$ cat config.mk
export PLATFORM = asap7
export DESIGN_NAME = pulse_width_monitor
export DESIGN_NICKNAME = d
export VERILOG_FILES = /design/src/rtl/pwm_pkg.sv /design/src/rtl/pwm_fifo.sv /design/src/rtl/pulse_width_monitor.sv
export SDC_FILE = /design/constraint.sdc
export NUM_CORES = 1
export LEC_CHECK = 0
export BUFFER_PORTS_ARGS = -buffer_cell BUFx2_ASAP7_75t_R
export CAP_MARGIN = 30
export CORE_ASPECT_RATIO = 1.2
export CORE_MARGIN = 1
export CORE_UTILIZATION = 28
export CORNER = TC
export DETAILED_ROUTE_END_ITERATION = 10
export PLACE_DENSITY_LB_ADDON = 0.2
export REMOVE_ABC_BUFFERS = 1
export SYNTH_ARGS = -nofsm -noshare
export SYNTH_HDL_FRONTEND = slang
export SYNTH_SLANG_ARGS = --single-unit
$ cat constraint.sdc
# times in ps, capacitances in fF
create_clock -name clk -period 540 [get_ports clk]
set_clock_uncertainty 20 [all_clocks]
set_input_delay 108 -clock clk [delete_from_list [all_inputs] [get_ports clk]]
set_output_delay 108 -clock clk [all_outputs]
set_load 3 [all_outputs]
$ cat src/rtl/pwm_pkg.sv
// Shared types and constants for the pulse-width monitor block.
// State encoding is fixed so that debug captures read the same across builds.
package pwm_pkg;

    typedef enum logic [1:0] {
        ST_ARM  = 2'd0,
        ST_LOW  = 2'd1,
        ST_HIGH = 2'd2
    } pwm_state_e;

    localparam int DEFAULT_DEPTH = 4;
    localparam int PTR_W         = $clog2(DEFAULT_DEPTH);

    function automatic bit is_pow2(input int n);
        return (n >= 2) && ((n & (n - 1)) == 0);
    endfunction

endpackage

$ cat src/rtl/pwm_fifo.sv
// First-word-fall-through width FIFO: DEPTH x WIDTH_W, extra-MSB pointers, clr wins over push/pop.
// The head word is presented directly from the register file; reads as zero when empty.
module pwm_fifo
    import pwm_pkg::*;
#(
    parameter int WIDTH_W = 8,
    parameter int DEPTH   = DEFAULT_DEPTH
) (
    input  logic               clk,
    input  logic               rst_n,
    input  logic               clr,
    input  logic               push,
    input  logic [WIDTH_W-1:0] wdata,
    input  logic               pop,
    output logic [WIDTH_W-1:0] rdata,
    output logic               full,
    output logic               empty
);

    localparam int AW = $clog2(DEPTH);

    logic [AW:0]        r_wr_ptr;
    logic [AW:0]        r_rd_ptr;
    logic [WIDTH_W-1:0] r_mem [DEPTH];

    logic w_do_pop;
    logic w_do_push;

    assign empty = (r_wr_ptr == r_rd_ptr);
    assign full  = (r_wr_ptr[AW] != r_rd_ptr[AW]) &&
                   (r_wr_ptr[AW-1:0] == r_rd_ptr[AW-1:0]);

    // A push into a full FIFO is only accepted when the head leaves in the same cycle.
    assign w_do_pop  = pop  & ~empty & ~clr;
    assign w_do_push = push & ~clr & (~full | w_do_pop);

    always_ff @(posedge clk or negedge rst_n) begin
        if (!rst_n) begin
            r_wr_ptr <= '0;
            r_rd_ptr <= '0;
        end else if (clr) begin
            r_wr_ptr <= '0;
            r_rd_ptr <= '0;
        end else begin
            if (w_do_push) begin
                r_wr_ptr <= r_wr_ptr + (AW+1)'(1);
            end
            if (w_do_pop) begin
                r_rd_ptr <= r_rd_ptr + (AW+1)'(1);
            end
        end
    end

    always_ff @(posedge clk) begin
        if (w_do_push) begin
            r_mem[r_wr_ptr[AW-1:0]] <= wdata;
        end
    end

    assign rdata = empty ? '0 : r_mem[r_rd_ptr[AW-1:0]];

endmodule

$ cat src/rtl/pulse_width_monitor.sv
// Measures high pulses on the delay-line output, counts rising edges while armed,
// and queues completed widths for a valid/ready consumer.
module pulse_width_monitor
    import pwm_pkg::*;
#(
    parameter int WIDTH_W = 8,
    parameter int CNT_W   = 8,
    parameter int DEPTH   = DEFAULT_DEPTH
) (
    input  logic               clk,
    input  logic               rst_n,
    input  logic               ena,
    input  logic               din,
    input  logic               clr,
    input  logic               rd_ready,
    output logic               rd_valid,
    output logic [WIDTH_W-1:0] rd_width,
    output logic [CNT_W-1:0]   edge_cnt,
    output logic               overflow,
    output logic               busy
);

    localparam logic [WIDTH_W-1:0] W_MAX = '1;

    pwm_state_e         r_state;
    logic [WIDTH_W-1:0] r_width;
    logic [CNT_W-1:0]   r_edge_cnt;
    logic               r_overflow;

    pwm_state_e         w_state_next;
    logic [WIDTH_W-1:0] w_width_next;
    logic [CNT_W-1:0]   w_edge_next;
    logic               w_push;
    logic               w_pop;
    logic               w_full;
    logic               w_empty;

    always_ff @(posedge clk or negedge rst_n) begin
        if (!rst_n) begin
            r_state    <= ST_ARM;
            r_width    <= '0;
            r_edge_cnt <= '0;
        end else begin
            r_state    <= w_state_next;
            r_width    <= w_width_next;
            r_edge_cnt <= w_edge_next;
        end
    end

    // Priority: clr, then ena low (abort, nothing pushed), then normal measurement.
    always_comb begin
        w_state_next = r_state;
        w_width_next = r_width;
        w_edge_next  = r_edge_cnt;
        w_push       = 1'b0;
        if (clr) begin
            w_state_next = ST_ARM;
            w_width_next = '0;
            w_edge_next  = '0;
        end else if (!ena) begin
            w_state_next = ST_ARM;
            w_width_next = '0;
        end else begin
            unique case (r_state)
                ST_ARM: begin
                    // Wait for a low so a pulse already in flight at arm time is ignored.
                    if (!din) begin
                        w_state_next = ST_LOW;
                    end
                end
                ST_LOW: begin
                    if (din) begin
                        w_state_next = ST_HIGH;
                        w_width_next = WIDTH_W'(1);
                        w_edge_next  = r_edge_cnt + CNT_W'(1);
                    end
                end
                ST_HIGH: begin
                    if (din) begin
                        if (r_width != W_MAX) begin
                            w_width_next = r_width + WIDTH_W'(1);
                        end
                    end else begin
                        w_push       = 1'b1;
                        w_state_next = ST_LOW;
                    end
                end
                default: begin
                    w_state_next = ST_ARM;
                    w_width_next = '0;
                end
            endcase
        end
    end

    assign w_pop = ~w_empty & rd_ready;

    always_ff @(posedge clk or negedge rst_n) begin
        if (!rst_n) begin
            r_overflow <= 1'b0;
        end else if (clr) begin
            r_overflow <= 1'b0;
        end else if (w_push && w_full && !w_pop) begin
            r_overflow <= 1'b1;
        end
    end

    pwm_fifo #(
        .WIDTH_W (WIDTH_W),
        .DEPTH   (DEPTH)
    ) u_fifo (
        .clk   (clk),
        .rst_n (rst_n),
        .clr   (clr),
        .push  (w_push),
        .wdata (r_width),
        .pop   (w_pop),
        .rdata (rd_width),
        .full  (w_full),
        .empty (w_empty)
    );

    assign rd_valid = ~w_empty;
    assign edge_cnt = r_edge_cnt;
    assign overflow = r_overflow;
    assign busy     = (r_state == ST_HIGH);

endmodule

======== After elaboration in Yosys (flattened, before gate mapping) ========
Memories as Yosys holds them, arrays and structs flattened.
Cells that the tools add are included.
storage, ports and cells
  bits in registers ....................... 25
  bits in writable memories ............... 32
  input port bits ......................... 6
  output and inout port bits .............. 19
  word-level logic and storage cells ...... 74
  memories kept ........................... 1
memories
  name          words  width  rd ports  clocked after Yosys merged registers in  wr ports  line            source
  u_fifo.r_mem  4      8      1         0                                        1         pwm_fifo.sv:24  logic [WIDTH_W-1:0] r_mem [DEPTH];
operators by class
  add/subtract/negate cells ............... 4
  equality and inequality tests ........... 11
  mux-type cells .......................... 28
  bitwise gates (word level) .............. 9
  reductions and logical operators ........ 15
operator list
  operator                                                          count
  8-bit two-way mux                                                 10
  8-bit case mux with 3 select lines                                1
  8-bit by 1-bit adder with 8-bit output (second input constant)    2
  3-bit two-way mux                                                 4
  2-bit nonzero test                                                6
  1-bit two-way mux                                                 8
  2-bit two-way mux                                                 4
  4-bit by 3-bit != test with 1-bit output (second input constant)  2
  4-bit != test (second input constant)                             2
  8-bit != test (second input constant)                             1
  3-bit by 1-bit adder with 3-bit output (second input constant)    2
  1-bit AND                                                         5
  2-bit case mux with 2 select lines                                1
  4-bit AND reduction                                               1
  3-bit == test                                                     1
  1-bit logical AND                                                 3
  3-bit != test (second input constant)                             1
  1-bit inverter                                                    3
  3-bit AND reduction                                               1
  2-bit by 1-bit == test with 1-bit output (second input constant)  1
  2-bit == test                                                     1
  2-bit == test (second input constant)                             1
  2-bit zero test                                                   1
  2-bit AND reduction                                               1
  4 further kinds                                                   4

======== Logic depth before layout (Yosys ltp) ========
Gate-level depths: netlist of run 1.
  depth in word-level cells ............... 9
  depth in mapped cells ................... 8
  gate-level depth less buffers ........... 5

======== Hierarchy ========
From an unflattened synthesis of run 1, not the netlist that was laid out.
second synthesis, totals
  cell total of the unflattened synthesis .. 341
  area, all modules ....................... 45.767 um2
modules (own cells, without submodules)
  module               instances  cells each  area each (um2)
  pwm_fifo             1          219         29.277
  pulse_width_monitor  1          122         16.490

======== Worst setup path after synthesis of run 1 ========
Ideal clock, no wire load.
  path kind ............................... reg-to-output
  start point ............................. register u_fifo.r_wr_ptr[1]
  end point ............................... output port rd_width[0]
  arrival ................................. 210.9 ps
  data required time ...................... 412.0 ps
  slack ................................... 201.1 ps
  stages on the path, launching flop included .. 5
  cells stage by stage .................... DFFASRHQNx1 -> XOR2x2 -> OR3x1 -> BUFx2 -> OA21x2
between the ends
  longest elaborated chain between the ends .. 2
ends and longest elaborated chain
  item                    line                       source
  from (decl)             pwm_fifo.sv:22             logic [AW:0] r_wr_ptr;
  from (signal assigned)  pwm_fifo.sv:46             r_wr_ptr <= r_wr_ptr + (AW+1)'(1);
  3-bit == test           pwm_fifo.sv:29             assign empty = (r_wr_ptr == r_rd_ptr);
  8-bit two-way mux       pwm_fifo.sv:60             assign rdata = empty ? '0 : r_mem[r_rd_ptr[AW-1:0]];
  to (decl)               pulse_width_monitor.sv:17  output logic [WIDTH_W-1:0] rd_width,
Every way passes these cells.

======== Worst setup path in the final report of run 1 ========
  start point ............................. register u_fifo.r_rd_ptr[0]
  end point ............................... output port rd_width[1]
between the ends
  longest elaborated chain between the ends .. 2
  elaborated cells on any way between the ends .. 3
  those cells by class .................... eq/ne: 1; mux: 1; memory: 1
ends and longest elaborated chain
  item                                                      line            source
  from (decl)                                               pwm_fifo.sv:23  logic [AW:0] r_rd_ptr;
  from (signal assigned)                                    pwm_fifo.sv:49  r_rd_ptr <= r_rd_ptr + (AW+1)'(1);
  memory 4 x 8 bit / 3-bit == test (equally long branches)  n/a
  8-bit two-way mux *                                       pwm_fifo.sv:60
Mark *: on every way between the ends. The rest lies on a longest branch, timed or not.

==> run_results.csv, run 1 <==
group,metric,value,unit
floorplanning,io_pins,25,
cts,clk_latency,62,ps
timing,rsz0062_at_grt,"no",
cells_and_area,antenna_cells,0,
cts,clock_path_buffers,2,
global_route,grt_pass1_vias,2616,
global_route,grt_max_degree,36,
routing,wl_m4,40,um
placement,place.gp.congestion,0.500,
cells_and_area,drive_gt1_share,35.8,%
setup_path,critPathMaxStageDelay,92,ps
setup_path,cp-end-kind,"primary output",
timing,fmax,2240,MHz
floorplanning,initial_core_util,28.8,%
power,total_leakage_power,45.5,nW
routing,drcViolationCount,0,
cells_and_area,syn_to_final_growth,12.0,%
floorplanning,core,155,um2
routing,wire_per_inst,1.75,um
logic_synthesis,synth_top_area_share,21.3,%
logic_synthesis,syn-cell-area,44.5,um2
placement,dp_slack,108,ps
setup_path,crit_chain,"INVx1 > OA211x2 > OA21x2 > BUFx2",
min_path,worst_hold_path_type,"flop to flop",
logic_synthesis,synth_cells,330,
logic_synthesis,synth_area_leaders,"DFFASRHQNx1 21%, DFFHQNx1 21%, NAND2x1 8.6%",
timing,fin_setup_tns,0,ps
status,status,"finished clean",
power,power_density,4980,nW/um2
cts,cts_resized,0,
setup_path,start_kind,"flop",
cells_and_area,final_util,32.3,%
setup_path,cpMaxStageDelayCell,"DFFASRHQNx1",
logic_synthesis,yosysSeqAreaShare,42.3,%
cts,path_clk_slew,21,ps
placement,io_buffers,24,
timing,max-slew-margin-rel,54.8,%
cts,postCtsSetupBuffers,0,
timing,period_share,82.7,%
routing,m2_length,371,um
floorplanning,die-area,214,um2
routing,dr.pass1.iters,4,
job,drv_cap,0,
floorplanning,num_rows,50,
global_route,grt_pass1_wl,1.31,mm
logic_synthesis,synth_warnings,1,
global_route,grt_overflow,0,
cts,htree_levels,3,
setup_path,cp.arrival,318,ps
routing,wl_m3,389,um
logic_synthesis,ys_ff_latch,57,
setup_path,crit_buf_inv,2,
power,finalPower,248,uW
setup_path,crit_type,"flop to primary output",
setup_path,crit_fanout,11,
timing,hold_viol,0,
routing,drt_iter0_markers,46,
floorplanning,fp.dieW,13.5,um
timing,drv_slew,0,
cts,postCtsHoldBufs,0,
logic_synthesis,ys_types,33,
timing,setup_viol,0,
timing,worst_slew_pin_slew,145,ps
setup_path,crit_family,"flip-flops",
global_route,gr-usage-all-layers,4.93,%
cts,cts_made_buffers,9,
cells_and_area,fin_nets,372,
cts,tritoncts,"done",
cts,root_buffer,"BUFx4",
timing,fin_ws,93.5,ps
setup_path,required,412,ps
routing,ant_nets,0,
logic_synthesis,synth_top_cell_by_area,"DFFASRHQNx1",
logic_synthesis,syn_area_per_cell,0.135,um2
timing,min_period,446,ps
floorplanning,die_y,15.8,um
cts,clock_sink_count,57,
power,irDropWorstVdd,1.10,mV
routing,vias,2794,
cells_and_area,fillers,757,
routing,vias_per_cell,5.93,
routing,wirelength,822,um
placement,place_hpwl,587,um
synth_stat cells, drive strengths merged:
| cell | number |
|---|---|
| NOR2 | 4 |
| NAND2 | 44 |
| OA211 | 18 |
| AOI22 | 1 |
| AOI21 | 15 |
| AO21 | 9 |
| DFFASRHQN | 25 |
| AND5 | 1 |
| INV | 42 |
| BUF | 24 |
| OA21 | 32 |
| DFFHQN | 32 |
| XNOR2 | 9 |
| OR3 | 8 |
| OR2 | 2 |
| XOR2 | 3 |
| OR4 | 6 |
| MAJ | 1 |
| AND4 | 5 |
| NOR3 | 2 |
| OR5 | 3 |
| AND2 | 24 |
| AO32 | 3 |
| AND3 | 13 |
| OAI21 | 3 |
| TIEHI | 1 |
per-layer routing:
metal | up-vias | part of all wire, % | global-route usage [%]
M2 | 1553 | 45 | 11.5
M7 | - | 0 | 0
M3 | 82 | 47 | 9.42
M1 | 1137 | - | -
M5 | 0 | 2.4 | 1.62
M6 | 0 | 0 | 0
M4 | 22 | 4.9 | 1.64
power breakdown:
group | internal [mW] | switching [mW] | total (mW) | leakage [nW]
logic | 0.00717 | 0.00825 | 0.0154 | 32.0
clock network | 0.0781 | 0.0503 | 0.128 | 3.07
registers | 0.102 | 0.00199 | 0.104 | 10.5
total | 0.188 | 0.0605 | 0.248 | 45.5
registers in the layout, summed over array words and instances, names as in the netlist:
name and flops:
edge_cnt 8, overflow 1, r_state 2, r_width 8
u_fifo.r_mem 32, u_fifo.r_rd_ptr 3, u_fifo.r_wr_ptr 3
cells by family (layout without fill, tap and decap cells):
family          count (synthesis)  after routing  share of synthesized area, %
xor+xnor                       12             12                          4.32
simple gates                  112            112                          23.0
flops                          57             57                          42.3
fa+ha+maj                       1              1                         0.295
other cells                     1             25                        0.0983
compound gates                 81             81                          19.7
buf+inv                        66             83                          10.4
cell type report:
cell class                      instances  area [um2]  area share (%)
Clock buffer                           14        2.14            4.30
Tie cell                               25        1.09            2.19
Clock inverter                          2       0.146           0.292
Multi-Input combinational cell        206        21.1            42.2
Sequential cell                        57        18.8            37.7
Tap cell                              100        2.92            5.85
Timing Repair Buffer                   25        1.84            3.69
Inverter                               42        1.85            3.71
path summary, 6_finish.rpt:
| kind | cells after the start | endpoint | startpoint | slack [ps] |
|---|---|---|---|---|
| max in group asynchronous | 1 | r_width[6]$_DFFE_PN0P_ | rst_n | 429 |
| hold / removal | 1 | u_fifo.r_mem[1][3]$_DFFE_PP_ | u_fifo.r_mem[1][3]$_DFFE_PP_ | 34 |
| hold reg to reg | 1 | u_fifo.r_mem[1][3]$_DFFE_PP_ | u_fifo.r_mem[1][3]$_DFFE_PP_ | 34 |
| setup reg to reg | 6 | u_fifo.r_mem[0][4]$_DFFE_PP_ | u_fifo.r_rd_ptr[1]$_DFFE_PN0P_ | 177 |
| min in group asynchronous | 1 | edge_cnt[4]$_DFFE_PN0P_ | rst_n | 42 |
| setup / recovery | 4 | rd_width[1] | u_fifo.r_rd_ptr[0]$_DFFE_PN0P_ | 94 |
layout by cell type (no fill, tap or decap):
cell / synthesis / routed
NAND2x1: 44 / 44
INVx1: 41 / 41
OA21x2: 32 / 32
DFFHQNx1: 32 / 32
DFFASRHQNx1: 25 / 25
TIEHIx1: 1 / 25
AND2x2: 24 / 24
BUFx2: 9 / 24
OA211x2: 18 / 18
AOI21x1: 15 / 15
AND3x1: 13 / 13
XNOR2x2: 9 / 9
AO21x1: 9 / 9
BUFx4: 0 / 9
OR3x1: 8 / 8
AND4x1: 5 / 5
OR4x1: 5 / 5
NOR2x1: 4 / 4
XOR2x2: 3 / 3
OAI21x1: 3 / 3
AO32x1: 3 / 3
BUFx4f: 1 / 3
NOR3x1: 2 / 2
OR2x2: 2 / 2
OR5x1: 2 / 2
BUFx24: 0 / 2
INVx3: 0 / 2
AND5x1: 1 / 1
OR4x2: 1 / 1
MAJx2: 1 / 1
OR5x2: 1 / 1
AOI22x1: 1 / 1
INVx2: 1 / 1
BUFx3: 3 / 1
metrics by stage:
step,instances,instance area [um2],hold WS (ps)
floorplan,330,42.8,32.1
global placement,455,47.6,33.4
detailed placement,455,47.6,33.7
CTS,471,49.8,33.7
global route,471,49.8,35.2
finish,471,49.8,33.6
Power figures use the tool's default switching activity.
==> inputs of run 2 (changes only) <==
- ABC_AREA: unset -> 1
- clock period: 540 -> 390 ps (I/O delays scaled with it)
==> run_results.csv, run 2 <==
group,metric,value,unit
timing,drv_slew,0,
logic_synthesis,synthXorXnorAreaFrac,1.78,%
setup_path,cp.arrival,278,ps
routing,dr.pass1.iters,2,
setup_path,crit_type,"flop to primary output",
timing,hold_viol,0,
routing,m2_length,423,um
logic_synthesis,yosysSeqAreaShare,34.9,%
power,irDropWorstVdd,1.31,mV
cells_and_area,drive_gt1_share,31.4,%
routing,highest_layer,"M5",
placement,io_buffers,24,
cts,path_clk_slew,20,ps
logic_synthesis,yosys.area_share.simple,31.7,%
routing,drt_iter0_markers,35,
logic_synthesis,syn_area_per_cell,0.137,um2
logic_synthesis,ys_ff_latch,57,
floorplanning,die-area,252,um2
setup_path,ff2ff_path_depth,8,
placement,place.gp.congestion,0.537,
routing,ant_nets,0,
setup_path,cp-end-kind,"primary output",
placement,place_hpwl,733,um
job,drv_cap,0,
logic_synthesis,ys_types,26,
routing,vias_per_cell,5.82,
floorplanning,initial_core_util,28.2,%
cts,clock_sink_count,57,
setup_path,timing.rr.start,"r_state[0]$_DFFE_PN0P_",
timing,rsz0062_at_grt,"no",
power,total_leakage_power,51.0,nW
routing,wirelength,984,um
logic_synthesis,syn-cell-area,53.9,um2
setup_path,required,292,ps
cells_and_area,fin_nets,450,
logic_synthesis,synth_area_leaders,"DFFASRHQNx1 18%, DFFHQNx1 17%, OAI21x1 9.9%",
timing,period_share,96.4,%
logic_synthesis,synth_top_cell_by_area,"DFFASRHQNx1",
global_route,grt_pass1_wl,1.59,mm
setup_path,r2r_slack,94,ps
min_path,worst_hold_path_type,"input pin to asynchronous set/reset pin",
floorplanning,fp.dieW,14.7,um
cts,root_buffer,"BUFx4",
cells_and_area,layout_commonest_cell,"INVx1",
logic_synthesis,synth-compound-area-share,20.8,%
routing,vias,3267,
setup_path,start_kind,"flop",
timing,fin_ws,14.1,ps
cells_and_area,final_util,31.6,%
power,power_density,5210,nW/um2
timing,worst_slew_pin_slew,132,ps
global_route,gr-usage-all-layers,5.04,%
logic_synthesis,synthAdderAreaFrac,0,%
floorplanning,die_y,17.2,um
cts,clock_path_buffers,2,
status,status,"finished clean",
logic_synthesis,ys_top_cells_by_count,"62 x INVx1, 46 x OAI21x1, 33 x NAND3x1, 32 x DFFHQNx1, 32 x NAND2x2",
cts,htree_levels,3,
logic_synthesis,synth_comb_area_leader,"simple AND/OR/NAND/NOR gates",
logic_synthesis,async_reset_ff_share,43.9,%
timing,min_period,376,ps
cells_and_area,largest_reg_flops,32,
logic_synthesis,ys.flop_type,"DFFHQNx1",
timing,max-slew-margin-rel,58.6,%
routing,wl_m4,45,um
floorplanning,io_pins,25,
setup_path,rr_endpoint,"u_fifo.r_mem[0][4]$_DFFE_PP_",
setup_path,crit_fanout,9,
cells_and_area,final_cell_mix,"61 x INVx1, 46 x OAI21x1, 33 x NAND2x2, 33 x NAND3x1, 32 x DFFHQNx1",
routing,drcViolationCount,0,
cells_and_area,syn_to_final_growth,11.9,%
logic_synthesis,post-synth-top-count-cell,"INVx1",
cts,tritoncts,"done",
timing,hold_ws,10.9,ps
logic_synthesis,synth_warnings,1,
floorplanning,core,191,um2
routing,wl_m3,496,um
logic_synthesis,synth_cells,393,
global_route,grt_overflow,0,
placement,dp_slack,45.7,ps
cts,clk_latency,62,ps
timing,fmax,2660,MHz
global_route,grt_pass1_vias,3148,
logic_synthesis,synth_top_area_share,17.6,%
cells_and_area,antenna_cells,0,
cts,cts_made_buffers,9,
floorplanning,num_rows,56,
cts,postCtsHoldBufs,0,
timing,setup_viol,0,
placement,place_area,58.3,um2
cells_and_area,fin_area,60.3,um2
global_route,grt_max_degree,34,
routing,wire_per_inst,1.75,um
run 2: cell types whose count changed after synthesis, sizes merged, moves of 17 or more:
cell | before | now
NAND2 | 44 | 62
NOR2 | 4 | 28
NAND3 | 0 | 33
INV | 42 | 71
AND2 | 24 | 4
OAI21 | 3 | 46
OA211 | 18 | 1
run 2: how the worst max path moves through the flow:
stage / startpoint / to / slack, ps
detailed placement: u_fifo.r_wr_ptr[0]$_DFFE_PN0P_ / rd_width[0] / 46
floorplan: u_fifo.r_rd_ptr[1]$_DFFE_PN0P_ / u_fifo.r_wr_ptr[0]$_DFFE_PN0P_ / -70
CTS: u_fifo.r_rd_ptr[0]$_DFFE_PN0P_ / rd_width[3] / 0.9
global route: u_fifo.r_rd_ptr[0]$_DFFE_PN0P_ / rd_width[4] / 0.8
global placement: u_fifo.r_wr_ptr[0]$_DFFE_PN0P_ / rd_width[4] / 48
finish: u_fifo.r_rd_ptr[0]$_DFFE_PN0P_ / rd_width[0] / 14
run 2: metrics by stage:
stage               TNS [ps]  std cells  power (mW)
floorplan              -1796        400       0.174
global placement           0        544       0.184
detailed placement         0        544       0.184
CTS                        0        561       0.319
global route               0        561       0.326
finish                     0        561       0.314
run 2: cell type report:
| type | instances | area, um2 |
|---|---|---|
| clock buffers | 14 | 1.52 |
| clock inverters | 2 | 0.146 |
| fillers | 921 | 131 |
| inverters | 71 | 3.25 |
| multi-input cells | 247 | 29.4 |
| flip-flops and latches | 57 | 18.8 |
| well taps | 112 | 3.27 |
| tie cells | 25 | 1.09 |
| repair buffers | 33 | 2.83 |
run 2: critical path, stage by stage, from the launching register on:
cell         delay [ps]
DFFASRHQNx1          69
XOR2x2               48
NOR2x2               18
NAND2x2              25
OA21x2               29
BUFx2                23
run 2: repair_timing:
| item | in CTS | in global routing |
|---|---|---|
| setup endpoints to repair | 9 | 8 |
| setup buffers | 1 | 0 |
| hold endpoints to repair | 0 | 0 |
| gates resized for setup | 5 | 1 |
run 2: logic make-up after synthesis:
family	count (synthesis)
other cells	1
flops	57
xor+xnor	6
buf+inv	88
simple gates	140
compound gates	101
run 2: routing by layer:
layer / up-vias / global-route usage [%]
M1: 1326 / -
M6: 0 / 0
M7: - / 0
M4: 20 / 1.40
M3: 80 / 10.0
M2: 1841 / 11.5
M5: 0 / 1.65
run 2: where the power goes:
part / total, mW / internal [mW] / switching (mW)
combinational: 0.0395 / 0.0130 / 0.0265
clock: 0.135 / 0.0701 / 0.0645
sequential: 0.140 / 0.139 / 0.000882
total: 0.314 / 0.223 / 0.0918
==> inputs of run 3 (changes only) <==
- MAX_ROUTING_LAYER: unset -> M5
==> run_results.csv, run 3 (synthesis results as in run 2) <==
group,metric,value,unit
power,power_density,5070,nW/um2
floorplanning,initial_core_util,28.2,%
setup_path,critPathMaxStageDelay,70,ps
setup_path,required,292,ps
cts,htree_levels,3,
floorplanning,die-area,252,um2
routing,drcViolationCount,0,
floorplanning,fp.dieW,14.7,um
cells_and_area,finalNonFillerCells,559,
timing,setup_viol,0,
setup_path,cpMaxStageDelayCell,"DFFASRHQNx1",
routing,drt_iter0_markers,55,
global_route,grt_pass1_vias,3111,
timing,hold_ws,10.7,ps
cells_and_area,drive_gt1_share,31.1,%
cts,clk_latency,62,ps
cts,root_buffer,"BUFx4",
setup_path,crit_fanout,10,
setup_path,start_kind,"flop",
setup_path,cp.arrival,279,ps
floorplanning,die_y,17.2,um
routing,dr.pass1.iters,3,
global_route,gr-usage-all-layers,6.64,%
routing,wire_per_inst,1.77,um
placement,place_area,58.1,um2
power,total_leakage_power,50.3,nW
cts,tritoncts,"done",
cts,path_clk_slew,20,ps
cells_and_area,antenna_cells,0,
global_route,grt_max_degree,36,
setup_path,crit_chain,"BUFx6f > INVx2 > NOR2x2 > AO22x1 > OA21x2 > BUFx2",
cells_and_area,layout_commonest_cell,"INVx1",
setup_path,crit_type,"flop to primary output",
timing,rsz0062_at_grt,"no",
job,drv_cap,0,
timing,worst_slew_pin_slew,138,ps
floorplanning,num_rows,56,
placement,numPlacedInstances,543,
setup_path,cp-end-kind,"primary output",
cts,cts_made_buffers,9,
placement,place.gp.congestion,0.566,
power,finalPower,304,uW
cells_and_area,fin_area,60.0,um2
timing,period_share,96.6,%
global_route,grt_pass1_wl,1.60,mm
routing,ant_nets,0,
timing,drv_slew,0,
timing,fmax,2650,MHz
routing,vias_per_cell,5.81,
cts,clock_path_buffers,2,
power,irDropWorstVdd,1.32,mV
min_path,worst_hold_path_type,"input pin to asynchronous set/reset pin",
placement,place_hpwl,725,um
cells_and_area,syn_to_final_growth,11.3,%
timing,hold_viol,0,
floorplanning,io_pins,25,
status,status,"finished clean",
cells_and_area,fin_nets,449,
cells_and_area,largest_reg_flops,32,
floorplanning,core,191,um2
placement,dp_slack,47.9,ps
placement,io_buffers,24,
routing,vias,3246,
timing,max-slew-margin-rel,56.9,%
global_route,grt_overflow,0,
routing,wirelength,989,um
cells_and_area,final_cell_mix,"61 x INVx1, 46 x OAI21x1, 33 x NAND2x2, 33 x NAND3x1, 32 x DFFHQNx1",
cts,clock_sink_count,57,
cells_and_area,fillers,904,
timing,min_period,377,ps
timing,fin_ws,13.1,ps
==> run 3: stage by stage <==
stage                     TNS, ps  util [%]
after floorplan             -1796         -
after global placement          0      30.4
after detailed placement        0      30.4
after CTS                       0      31.4
final                           0      31.4
after global routing            0      31.4
==> run 3: metal layers <==
metal | track usage, % | routed length [um] | vias up
M7 | - | 0 | -
M6 | - | 0 | 0
M5 | 1.72 | 21 | 0
M4 | 1.37 | 42 | 19
M3 | 10.0 | 489 | 77
M2 | 11.8 | 437 | 1827
M1 | - | - | 1323
==> run 3: area by class of cell <==
type / count / area (um2) / area share, %
Clock buffer: 15 / 1.49 / 2.48
Inverter: 71 / 3.25 / 5.42
Multi-Input combinational cell: 247 / 29.4 / 49.0
Sequential cell: 57 / 18.8 / 31.3
Tap cell: 112 / 3.27 / 5.44
Tie cell: 25 / 1.09 / 1.82
Timing Repair Buffer: 32 / 2.68 / 4.47
==> run 3: path summary, 6_finish.rpt <==
check	from	end	depth (start not counted)	slack (ps)
max	u_fifo.r_rd_ptr[0]$_DFFE_PN0P_	rd_width[0]	6	13
max reg2reg	u_fifo.r_wr_ptr[2]$_DFFE_PN0P_	u_fifo.r_mem[1][2]$_DFFE_PP_	6	93
min reg2reg	u_fifo.r_mem[2][7]$_DFFE_PP_	u_fifo.r_mem[2][7]$_DFFE_PP_	3	42
min	rst_n	edge_cnt[1]$_DFFE_PN0P_	1	11
max in group asynchronous	rst_n	r_width[5]$_DFFE_PN0P_	1	312
min in group clk	din	r_state[1]$_DFFE_PN0P_	3	24
==> run 3: power by group <==
part / internal, mW / switching [mW] / total, mW
combinational: 0.0130 / 0.0265 / 0.0395
sequential: 0.140 / 0.000909 / 0.140
clock: 0.0627 / 0.0616 / 0.124
total: 0.215 / 0.0890 / 0.304
==> run 3: worst max-delay path, delay by kind of cell, from the launching register on <==
family,cells,cell delay (ps)
AND/OR/NAND/NOR,1,17
flip-flops,1,70
buffers and inverters,3,69
AO/OA/AOI/OAI,2,57
==> run 3: what timing repair did <==
item / in CTS / in global routing
hold buffers: 0 / 0
setup buffers: 1 / 0
gates resized for setup: 6 / 1
endpoints found under the setup margin: 9 / 8
